==> src/rtl/gate_sweep_pkg.sv <==
// Shared definitions for the gate sweep controller: FSM encoding and legal
// parameter ranges.
package gate_sweep_pkg;

  typedef enum logic [1:0] {
    StIdle   = 2'd0,
    StSettle = 2'd1,
    StSample = 2'd2,
    StDone   = 2'd3
  } state_e;

  localparam int unsigned NInMin    = 1;
  localparam int unsigned NInMax    = 4;
  localparam int unsigned SettleMin = 1;
  localparam int unsigned SettleMax = 15;

endpackage

==> src/rtl/gate_sweep_controller.sv <==
// Exhaustive truth-table sweep of a small combinational gate: steps every input
// vector, samples the gate after a settle time and reports mismatches.
module gate_sweep_controller
  import gate_sweep_pkg::*;
#(
  parameter int unsigned N_IN   = 1,
  parameter int unsigned SETTLE = 1,
  localparam int unsigned NV    = 2 ** N_IN
) (
  input  logic            clk,
  input  logic            rst,
  input  logic            start,
  input  logic [NV-1:0]   exp_tt,
  output logic [N_IN-1:0] dut_in,
  input  logic            dut_out,
  output logic            busy,
  output logic            done,
  output logic            pass,
  output logic [N_IN:0]   err_count,
  output logic [N_IN-1:0] first_fail
);

  if (N_IN < NInMin || N_IN > NInMax) begin : gen_bad_n_in
    $error("gate_sweep_controller: N_IN out of range 1..4");
  end
  if (SETTLE < SettleMin || SETTLE > SettleMax) begin : gen_bad_settle
    $error("gate_sweep_controller: SETTLE out of range 1..15");
  end

  localparam logic [3:0] CntLoad = 4'(SETTLE - 1);

  state_e          state_q;
  logic [3:0]      cnt_q;
  logic [N_IN-1:0] vec_q;
  logic [NV-1:0]   exp_q;
  logic            busy_q, done_q, pass_q;
  logic [N_IN:0]   err_q;
  logic [N_IN-1:0] ff_q;

  logic            mismatch;
  logic            last_vec;
  logic [N_IN:0]   err_next;

  // dut_out is only meaningful in SAMPLE; these are ignored elsewhere.
  always_comb begin
    mismatch = (dut_out != exp_q[vec_q]);
    last_vec = (vec_q == '1);
    err_next = err_q + {{N_IN{1'b0}}, mismatch};
  end

  always_ff @(posedge clk) begin
    if (rst) begin
      state_q <= StIdle;
      cnt_q   <= '0;
      vec_q   <= '0;
      exp_q   <= '0;
      busy_q  <= 1'b0;
      done_q  <= 1'b0;
      pass_q  <= 1'b0;
      err_q   <= '0;
      ff_q    <= '0;
    end else begin
      done_q <= 1'b0;
      unique case (state_q)
        StIdle: begin
          if (start) begin
            exp_q   <= exp_tt;
            vec_q   <= '0;
            err_q   <= '0;
            ff_q    <= '0;
            pass_q  <= 1'b0;
            cnt_q   <= CntLoad;
            busy_q  <= 1'b1;
            state_q <= StSettle;
          end
        end
        StSettle: begin
          if (cnt_q == '0) begin
            state_q <= StSample;
          end else begin
            cnt_q <= cnt_q - 4'd1;
          end
        end
        StSample: begin
          err_q <= err_next;
          if (mismatch && err_q == '0) begin
            ff_q <= vec_q;
          end
          if (last_vec) begin
            busy_q  <= 1'b0;
            done_q  <= 1'b1;
            // Publish pass together with done so it already includes the last vector.
            pass_q  <= (err_next == '0);
            state_q <= StDone;
          end else begin
            vec_q   <= vec_q + 1'b1;
            cnt_q   <= CntLoad;
            state_q <= StSettle;
          end
        end
        StDone: begin
          state_q <= StIdle;
        end
        default: begin
          state_q <= StIdle;
        end
      endcase
    end
  end

  assign dut_in     = vec_q;
  assign busy       = busy_q;
  assign done       = done_q;
  assign pass       = pass_q;
  assign err_count  = err_q;
  assign first_fail = ff_q;

endmodule

==> config.mk <==
export PLATFORM = asap7
export DESIGN_NAME = gate_sweep_controller
export DESIGN_NICKNAME = d
export VERILOG_FILES = /design/src/rtl/gate_sweep_pkg.sv /design/src/rtl/gate_sweep_controller.sv
export SDC_FILE = /design/constraint.sdc
export NUM_CORES = 1
export LEC_CHECK = 0
export ABC_AREA = 1
export BUFFER_PORTS_ARGS = -buffer_cell BUFx2_ASAP7_75t_R
export CAP_MARGIN = 10
export CORE_UTILIZATION = 25
export CORNER = TC
export DETAILED_ROUTE_END_ITERATION = 8
export SLEW_MARGIN = 10
export SYNTH_ARGS = -nofsm -noshare
export SYNTH_HDL_FRONTEND = slang
export SYNTH_SLANG_ARGS = --single-unit
export TNS_END_PERCENT = 100
==> constraint.sdc <==
# times in ps, capacitances in fF
create_clock -name clk -period 380 [get_ports clk]
set_clock_uncertainty 15 [all_clocks]
set_input_delay 38 -clock clk [delete_from_list [all_inputs] [get_ports clk]]
set_output_delay 38 -clock clk [all_outputs]
set_load 1 [all_outputs]
==> summary by stage, run 1 <==
Floorplanning
For this configuration, the core starts out at a cell density of 26.0%. Row generation in the floorplan step produced 27 rows. The horizontal die dimension is 9.52 um. The placeable core region is 54.3 um2.

The die height is 9.52 um. The die covers 90.6 um2. In this run the count of I/O pins placed on the die edge is 13.

Power and ir drop
Across the VDD grid, the largest voltage drop is 1250 uV. Overall power consumption after layout is estimated at 0.114 mW. The analysis attributes to cell leakage a power of 13.4 nW. The power per cell area is 6930 nW/um2.

Clock tree
The number of clock buffers added by TritonCTS is 3. The post-CTS setup repair buffer count is 0. For this design, the CTS-stage hold fixing added 2 buffers. The clock transition at the registers of the reported paths is 28 ps.

The H-tree depth is 1. Gates resized during post-CTS repair numbered 0. For the worst-skew pair, the clock arrives at the later sink with an insertion delay of 43 ps. The clock passes through at most 2 buffers.

TritonCTS built the clock tree. The tree built by TritonCTS fans out to 15 sinks. Clock tree synthesis selected as its root buffer the cell BUFx2_ASAP7_75t_R.

Critical path
The required time of the worst setup path is 397 ps. The terminus of the critical flop-to-flop path is cnt_q[0]. The sum of buffers and inverters on the critical path is 1. The cell with the biggest individual delay on the critical path is DFFHQNx1_ASAP7_75t_R. The critical path's largest stage delay is 101 ps. Walking the worst path, the cells encountered are INVx11, AND3x1, AOI21x1, OA21x2, NOR2x2. The worst register-to-register path begins at dut_in. In this run the worst path has a maximum fanout of 7.

The setup check on the worst reg-to-reg path leaves a slack of 97 ps. The category of the worst setup path launch point is a register. The capturing element type of the critical path is a register. Data on the critical path arrives at its endpoint at 300 ps. The kind of critical path is register to register.

The critical path crosses 5 cells after its start point. Broken down by cell family, the worst path's largest delay share belongs to flip-flops. The worst reg2reg path depth is 5.

Final layout
The synthesis-to-finish area growth is 16.5%. 0 antenna diodes ended up in the layout. The final layout contains 139 nets.

The number of cells in the finished layout apart from fillers is 186. The share of post-route cells with drive strength above 1 is 31.8%. The final-layout fill cell count is 292.

Leaving out fill and tap cells, the most frequent cells in the layout are INVx1_ASAP7_75t_R, BUFx2_ASAP7_75t_R, AOI21x1_ASAP7_75t_R.

Global route
The via count of the first global-routing pass was 841. Across every metal layer, demand over resource in global routing totals 3.15%. The global-route congestion overflow total is 0. The wire length of the first global-routing pass is 364 um.

The maximum number of pins on one net before global-route repair is 10.

Logic synthesis
The count of distinct cell types in the synthesized netlist is 18. By area the synthesized netlist is led by DFFHQNx1_ASAP7_75t_R, AOI21x1_ASAP7_75t_R, OAI21x1_ASAP7_75t_R, NAND2x1_ASAP7_75t_R, OA21x2_ASAP7_75t_R. The biggest area contributor in the post-synthesis netlist is DFFHQNx1_ASAP7_75t_R.

The number of nets in the synthesized netlist is 123. Synthesis produced 117 cells. The share of Yosys cell area claimed by the top area cell type is 31.0%.

For this run, the number of Yosys warnings is 1. For this run, the register share of the synthesized area comes to 31.0%. Synthesis inferred 15 register bits. Summing every instance area after synthesis gives 14.1 um2. Each instance of the synthesized netlist takes up on average 0.121 um2.

Detailed routing
The via-per-instance ratio is 4.82. The total wire length after detailed routing is 216 um. The first detailed-routing pass took 2 iterations. The iteration-0 DRC count of the detailed router is 9. For this block, the via count after detailed routing is 897. The detail route stage leaves a number of antenna-violating nets equal to 0.

After detailed routing, the number of remaining DRC violations is 0. The final routed wire length divided by cell count is 1.16 um.

Hold path
The number of cells traversed by the worst hold path is 2. The type of the tightest min-delay check is input pin to register. For hold timing, the worst endpoint is first_fail. The beginning of the worst hold path is rst.

Placement
The number of port buffers is 12. The detailed-placement wirelength estimate is 182 um. The setup slack at placement is 96.8 ps. Including well taps, the total number of placed cells is 180. At the end of routability-driven placement, the weighted congestion stood at 0.481.

Timing
Of the available clock period, the critical path in the final layout requires 74.4%. Setup repair after global routing left no endpoint under its margin. The final hold slack is 5.07 ps.

The shortest period the worst path allows is 283 ps. The number of endpoints with negative hold slack in the final report is 0. The sum of negative setup slack is 0 ps. The final number of setup-violating endpoints is 0.

The headroom to the max-slew limit is 62.6%. Setup slack closes at 97.2 ps. At the pin with the least slew margin, the transition time is 120 ps. For this run, the top clock speed supported by timing is 3540 MHz. The max-slew violation count was 0.

Flow run
Across the run, the number of max-cap violations was 0.

Outcome
The run finished with clean final reports.
==> cells in the mapped netlist (all sizes together) <==
cell type	instances
AND2	5
AND3	4
AO21	4
AOI21	16
BUF	3
DFFHQN	15
INV	23
NAND2	15
NAND3	2
NOR2	11
OA21	8
OA211	1
OAI21	10
==> power breakdown <==
| group | switching, mW | leakage (nW) | internal, mW |
|---|---|---|---|
| combinational | 0.0197 | 9.83 | 0.0133 |
| sequential | 0.00430 | 3.33 | 0.0510 |
| clock | 0.0150 | 0.273 | 0.0107 |
==> worst max-delay path by stage <==
stage	slack, ps	end	startpoint
3_3_place_gp	100	cnt_q[0]	dut_in
3_5_place_dp	97	cnt_q[0]	dut_in
2_1_floorplan	150	cnt_q[0]	dut_in
6_report	97	cnt_q[0]	dut_in
4_1_cts	97	cnt_q[0]	dut_in
5_1_grt	89	cnt_q[0]	dut_in
==> flip-flops by register name, summed over array words and instances, names as in the netlist <==
name / flops
cnt_q: 4
err_count: 2
exp_q: 2
state_q: 2
busy: 1
done: 1
dut_in: 1
first_fail: 1
pass: 1
==> layout make-up <==
class,instances,area (um2),share of cell area [%]
clock buffer,4,0.292,1.77
inverter,23,1.21,7.35
multi-input combinational,76,7.99,48.5
timing repair buffer,14,1.02,6.20
tap,54,1.57,9.57
sequential,15,4.37,26.6
==> routing by layer <==
metal	global-route usage [%]	routed length [um]
M2	7.61	102
M6	0	0
M4	1.56	16
M5	0.576	2
M3	5.64	94
M7	0	0
==> stage by stage <==
step           cell area (um2)  utilization [%]
2_1_floorplan             14.1                -
3_3_place_gp              16.0             29.5
3_5_place_dp              16.0             29.5
4_1_cts                   16.5             30.3
5_1_grt                   16.5             30.3
6_report                  16.5             30.3
==> kinds of logic (layout without fill, tap and decap cells) <==
family	count (synthesis)	after routing	synth area share, %
buf+inv	26	41	12.5
compound gates	39	39	30.5
flops	15	15	31.0
simple gates	37	37	26.0
Power figures use the tool's default switching activity.
==> run 2, diff against run 1 <==
- clock period: 380 -> 270 ps (I/O delays scaled with it)
==> summary by stage, run 2 (same netlist as run 1, synthesis figures left out) <==
Global route
Entering global routing, the biggest net connects 9 pins. The via count of the first global-routing pass is 874. The total routing resource utilization after global routing is 3.36%. The first global-routing pass estimated 383 um of wire. Summed over all layers, the global routing overflow is 0.

Detailed routing
Once detail routing completed, the nets flagged for antenna violations numbered 0. The iteration-0 DRC count of the detailed router is 3. Summing over every cut layer, the via total after detailed routing is 927. The first-pass iteration count of the detailed router is 2.

The total wire length after detailed routing is 219 um. After detailed routing, the average wire length per cell comes to 1.16 um. In the routed layout, each cell is associated on average with a via count of 4.90. The final routed DRC violation total is 0.

Floorplanning
13 I/O pins were placed. The total number of placement rows is 27. The core region is 54.3 um2. The floorplan step set the die width to 9.52 um.

Measured along the y axis, the die boundary spans 9.52 um. The initial utilization of the core area, before any placement, comes to 26.0%. The die covers 90.6 um2.

Final layout
The total number of nets in the final design is 142. The register with the most flip-flops in the layout has 4 of them. The repair_antennas step left the layout with diodes totalling 0.

Relative to the synthesized area, the layout overhead comes to 18.4%. More flip-flops sit in one register than any other, and that register is cnt_q. Leaving out fill and tap cells, the most frequent cells in the layout are INVx1_ASAP7_75t_R, BUFx2_ASAP7_75t_R, AOI21x1_ASAP7_75t_R. Cells with a size suffix above 1 make up 33.3% of the layout. Once layout is done, the placed cells without fillers occupy 16.7 um2. The final-layout fill cell count is 265.

Timing
The shortest period the worst path allows is 245 ps. The number of endpoints with negative hold slack in the final report is 0. Setup repair after global routing left no endpoint under its margin. The final number of setup-violating endpoints is 0.

Adding up every negative setup slack in the final design gives 0 ps. Headroom to the max-slew limit came out at 82.8%. The fraction of the cycle the final worst path needs is 90.6%. Final hold analysis gives a worst-case slack of 2.28 ps. The pin slew with the least headroom to its limit is 54.9 ps.

For this run, the top clock speed supported by timing is 4090 MHz. The max-slew violation count is 0.

Clock tree
The H-tree depth is 1. Counting every sink on the clock net gives 15. The total of cells resized after clock tree synthesis is 0. The worst-skew pair later-pin latency is 43 ps. Clock tree synthesis selected as its root buffer the cell BUFx2_ASAP7_75t_R.

The clock transition at the registers of the reported paths is 26 ps. The number of clock buffers added by TritonCTS is 3. The buffer depth of the longest clock path is 2.

TritonCTS built the clock tree.

Power and ir drop
The clock network is responsible for 22.1% of the overall power. The internal power summed over all cells is 0.106 mW. VDD sags by at most 1880 uV. The power per cell area is 9610 nW/um2. The register share of total power is 47.7%. Summed over all cells, the static leakage comes to 13.9 nW. In this run, the combinational gates consume 30.2% of the power. The proportion of total power due to net switching is 34.0%. For this design the total switching power over the nets is 0.0546 mW.

Placement
The placed instances occupy a cell area of 16.3 um2. Detailed placement finished with a half-perimeter wire length of 186 um. Input and output buffers added on the ports amount to 12. The final weighted congestion in routability-driven placement is 0.482.

Outcome
The flow ran to the end, and the final reports show no timing, DRC or antenna violations.

Hold path
In this run the worst hold path is classified as input pin to register.

Flow run
The reported max-cap violation count is 0.

Critical path
The most numerous cell on the critical path is NAND2x1_ASAP7_75t_R. The category of the worst setup path launch point is a register. The cell with the biggest individual delay on the critical path is DFFHQNx1_ASAP7_75t_R. The signal on the critical path passes through INVx2, NAND2x1, INVx1, NAND2x1, AOI21x1, OA21x2, NOR2x2.

The required time of the worst setup path is 287 ps. The worst setup path is of the register to register kind. For the worst setup path, the data arrival time is 261 ps.

In this run the worst path has a maximum fanout of 5. The worst setup path is captured at a register. For this run, the slowest stage of the critical path takes 68 ps.
[run 2: cell types whose count changed in the layout (fill, tap and decap cells not counted), sizes merged]
cell	change
BUF	+3
[run 2: critical path: cells and delay by family, from the launching register on]
| family | cells | cell delay, ps |
|---|---|---|
| DFF | 1 | 68 |
| and+or+nand+nor | 3 | 55 |
| buffers and inverters | 2 | 39 |
| AOI/OAI and AO/OA | 2 | 56 |
[run 2: per-stage QoR]
step | setup slack, ps | util [%] | std cells | power, mW
floorplan | 40.2 | - | 117 | 0.123
global placement | 27.6 | 30.0 | 183 | 0.128
detailed placement | 25.7 | 30.0 | 183 | 0.128
CTS | 25.2 | 30.8 | 189 | 0.163
global route | 16.0 | 30.8 | 189 | 0.167
finish | 25.4 | 30.8 | 189 | 0.161
[run 2: path summary, 6_finish.rpt]
check / endpoint / depth (start not counted) / start / slack, ps
max: cnt_q[0] / 7 / state_q[0] / 25
min: cnt_q[2] / 3 / rst / 2
max reg2reg: cnt_q[0] / 7 / state_q[0] / 25
min reg2reg: cnt_q[2] / 3 / cnt_q[2] / 53
[run 2: layer usage]
layer  up-vias  GRT usage, %  routed length [um]
M7           -             0                   0
M6           0             0                   0
M5           0         0.720                   4
M4          10          1.52                  16
M3          25          6.42                 106
M2         486          7.66                  91
M1         406             -                   -
[run 2: power groups by stage]
stage | logic (mW) | clock network (mW) | registers [mW]
after CTS | 0.0492 | 0.0369 | 0.0767
final | 0.0486 | 0.0355 | 0.0767
after floorplan | 0.0433 | 0 | 0.0793
after global placement | 0.0484 | 0 | 0.0795
after global routing | 0.0514 | 0.0387 | 0.0770
after detailed placement | 0.0485 | 0 | 0.0795
[run 2: layout make-up]
type / instances / area (um2) / area share, %
Tap cell: 54 / 1.57 / 9.42
Multi-Input combinational cell: 76 / 7.99 / 47.8
Timing Repair Buffer: 17 / 1.28 / 7.67
Clock buffer: 4 / 0.292 / 1.74
Sequential cell: 15 / 4.37 / 26.2
Inverter: 23 / 1.21 / 7.24
[run 2: repair_timing]
item / in CTS / in global routing
hold buffers: 2 / 0
setup buffers: 0 / 0
endpoints found under the hold margin: 2 / 0
setup endpoints to repair: 0 / 0
==> run 3, diff against run 2 <==
- CORE_ASPECT_RATIO: unset -> 2
- CORE_MARGIN: unset -> 1
- HOLD_SLACK_MARGIN: unset -> 12.0
==> summary by stage, run 3 (same netlist as run 1, synthesis figures left out) <==
Placement
The congestion estimate from routability-driven global placement came to 0.508. Including well taps, the total number of placed cells is 206. The HPWL after detailed placement is 184 um. The setup slack at placement is 28.2 ps. The placed instances occupy a cell area of 16.9 um2. The count of buffers added on input and output ports is 12.

Final layout
The number of cells in the finished layout apart from fillers is 217. Leaving out fill and tap cells, the most frequent cells in the layout are BUFx2_ASAP7_75t_R, INVx1_ASAP7_75t_R, AOI21x1_ASAP7_75t_R. The synthesis-to-finish area growth is 25.3%. The register with the most flip-flops in the layout has 4 of them.

Measured on the finished design, the core utilization comes to 32.1%. Leaving out fill and tap cells, the most frequent cell in the layout is BUFx2_ASAP7_75t_R. The register with the most flip-flops is cnt_q.

After routing the design area is 17.7 um2. The number of antenna diodes in the final layout is 0. The post-route netlist has 35.3% of its cells at a drive strength greater than 1. The total number of nets in the final design is 146.

Floorplanning
The horizontal die dimension is 7.32 um. The floorplan step set the die height to 12.6 um. Row generation in the floorplan step produced 39 rows.

The initial standard-cell utilization of the core is 25.6%. The die covers 92.4 um2. The floorplan step defined a core boundary enclosing 55.2 um2. Pin placement for this block handled 13 I/O pins.

Detailed routing
The uppermost layer routed is M5. The detailed router finished its first iteration with 8 violations. The routed length on M4 is 17 um.

In the detailed route, the total length drawn on M3 is 108 um. The first-pass iteration count of the detailed router is 2. The M2 wire length is 99 um. The routed layout has 928 vias. In the routed design, unresolved DRC markers number 0. The total wire length after detailed routing is 226 um. The final antenna-violating net count is 0. After detailed routing, the average wire length per cell comes to 1.04 um. Using the TritonRoute via totals, the vias-per-cell ratio works out to 4.28.

Timing
The pin slew with the least headroom to its limit is 54.7 ps. The fraction of the cycle the final worst path needs is 88.8%. The headroom to the max-slew limit is 82.9%. The final number of setup-violating endpoints is 0.

Timing would allow up to 4170 MHz. The max-slew violation count came to 0. The number of endpoints with negative hold slack in the final report is 0.

The sum of negative setup slack is 0 ps. In the post-route analysis, the smallest setup slack over all paths is 30.2 ps. Setup repair after global routing left no endpoint under its margin.

The final hold slack is 16.0 ps. The shortest period the worst path allows is 240 ps.

Critical path
The maximum fanout count along the critical path is 5. The required time of the worst setup path is 290 ps. The kind of critical path is register to register. STA classifies the critical path endpoint as a register. STA puts the critical path data arrival time at 259 ps. The category of the worst setup path launch point is a register.

Clock tree
The count of clock tree sinks is 15. The H-tree depth is 1. The post-CTS setup repair buffer count is 0. The worst-skew pair later-pin latency is 43 ps.

The cell at the root of the clock tree is BUFx2_ASAP7_75t_R. Counting the buffers created by CTS gives 3. The clock tree from TritonCTS is done. After clock tree synthesis, the clock-pin slew on the worst setup and hold paths is 27 ps.

The buffer depth of the longest clock path is 2. The total of cells resized after clock tree synthesis is 0.

Global route
The total routing resource utilization after global routing is 3.19%. Summed over all layers, the global routing overflow is 0. The via count of the first global-routing pass was 886. Entering global routing, the biggest net connects 9 pins. The wire length of the first global-routing pass is 388 um.

Power and ir drop
The maximum vdd ir drop is 2520 uV. The analysis attributes to cell leakage a power of 14.2 nW. The power after layout is 0.162 mW. The power per cell area is 9170 nW/um2.

Hold path
In this run the worst hold path is classified as input pin to register.

Outcome
The run finished with clean final reports.

Flow run
Max-cap violations in this run came to 0.
## run 3: repair_timing
action,in CTS,in global routing
endpoints found under the setup margin,0,0
hold endpoints to repair,9,0
hold buffers,7,0
## run 3: worst paths after layout
check,cells after the start,slack (ps),from,to
max,7,30,state_q[0],cnt_q[0]
min,4,16,rst,state_q[0]
max reg2reg,7,30,state_q[0],cnt_q[0]
min reg2reg,3,53,cnt_q[2],cnt_q[2]
## run 3: layout make-up
cell class | count | area (um2)
multi-input combinational | 76 | 7.99
timing repair buffer | 21 | 1.56
tap | 78 | 2.27
fill | 271 | 37.5
sequential | 15 | 4.37
clock buffer | 4 | 0.292
inverter | 23 | 1.21
## run 3: metal layers
metal  global-route usage (%)  up-vias
M6                          0        0
M1                          -      414
M3                       6.01       33
M4                       1.08        3
M5                      0.654        0
M2                       7.90      478
M7                          0        -
## run 3: worst max-delay path, stage by stage, from the launching register on
cell	delay [ps]
DFFHQNx1_ASAP7_75t_R	68
INVx2_ASAP7_75t_R	15
NAND2x1_ASAP7_75t_R	20
INVx1_ASAP7_75t_R	23
NAND2x1_ASAP7_75t_R	25
AOI21x1_ASAP7_75t_R	26
OA21x2_ASAP7_75t_R	31
NOR2x2_ASAP7_75t_R	9
## run 3: where the power goes
| group | switching, mW | internal [mW] | leakage, nW |
|---|---|---|---|
| clock | 0.0211 | 0.0151 | 0.273 |
| combinational | 0.0298 | 0.0198 | 10.6 |
| sequential | 0.00481 | 0.0718 | 3.33 |
| total | 0.0557 | 0.107 | 14.2 |
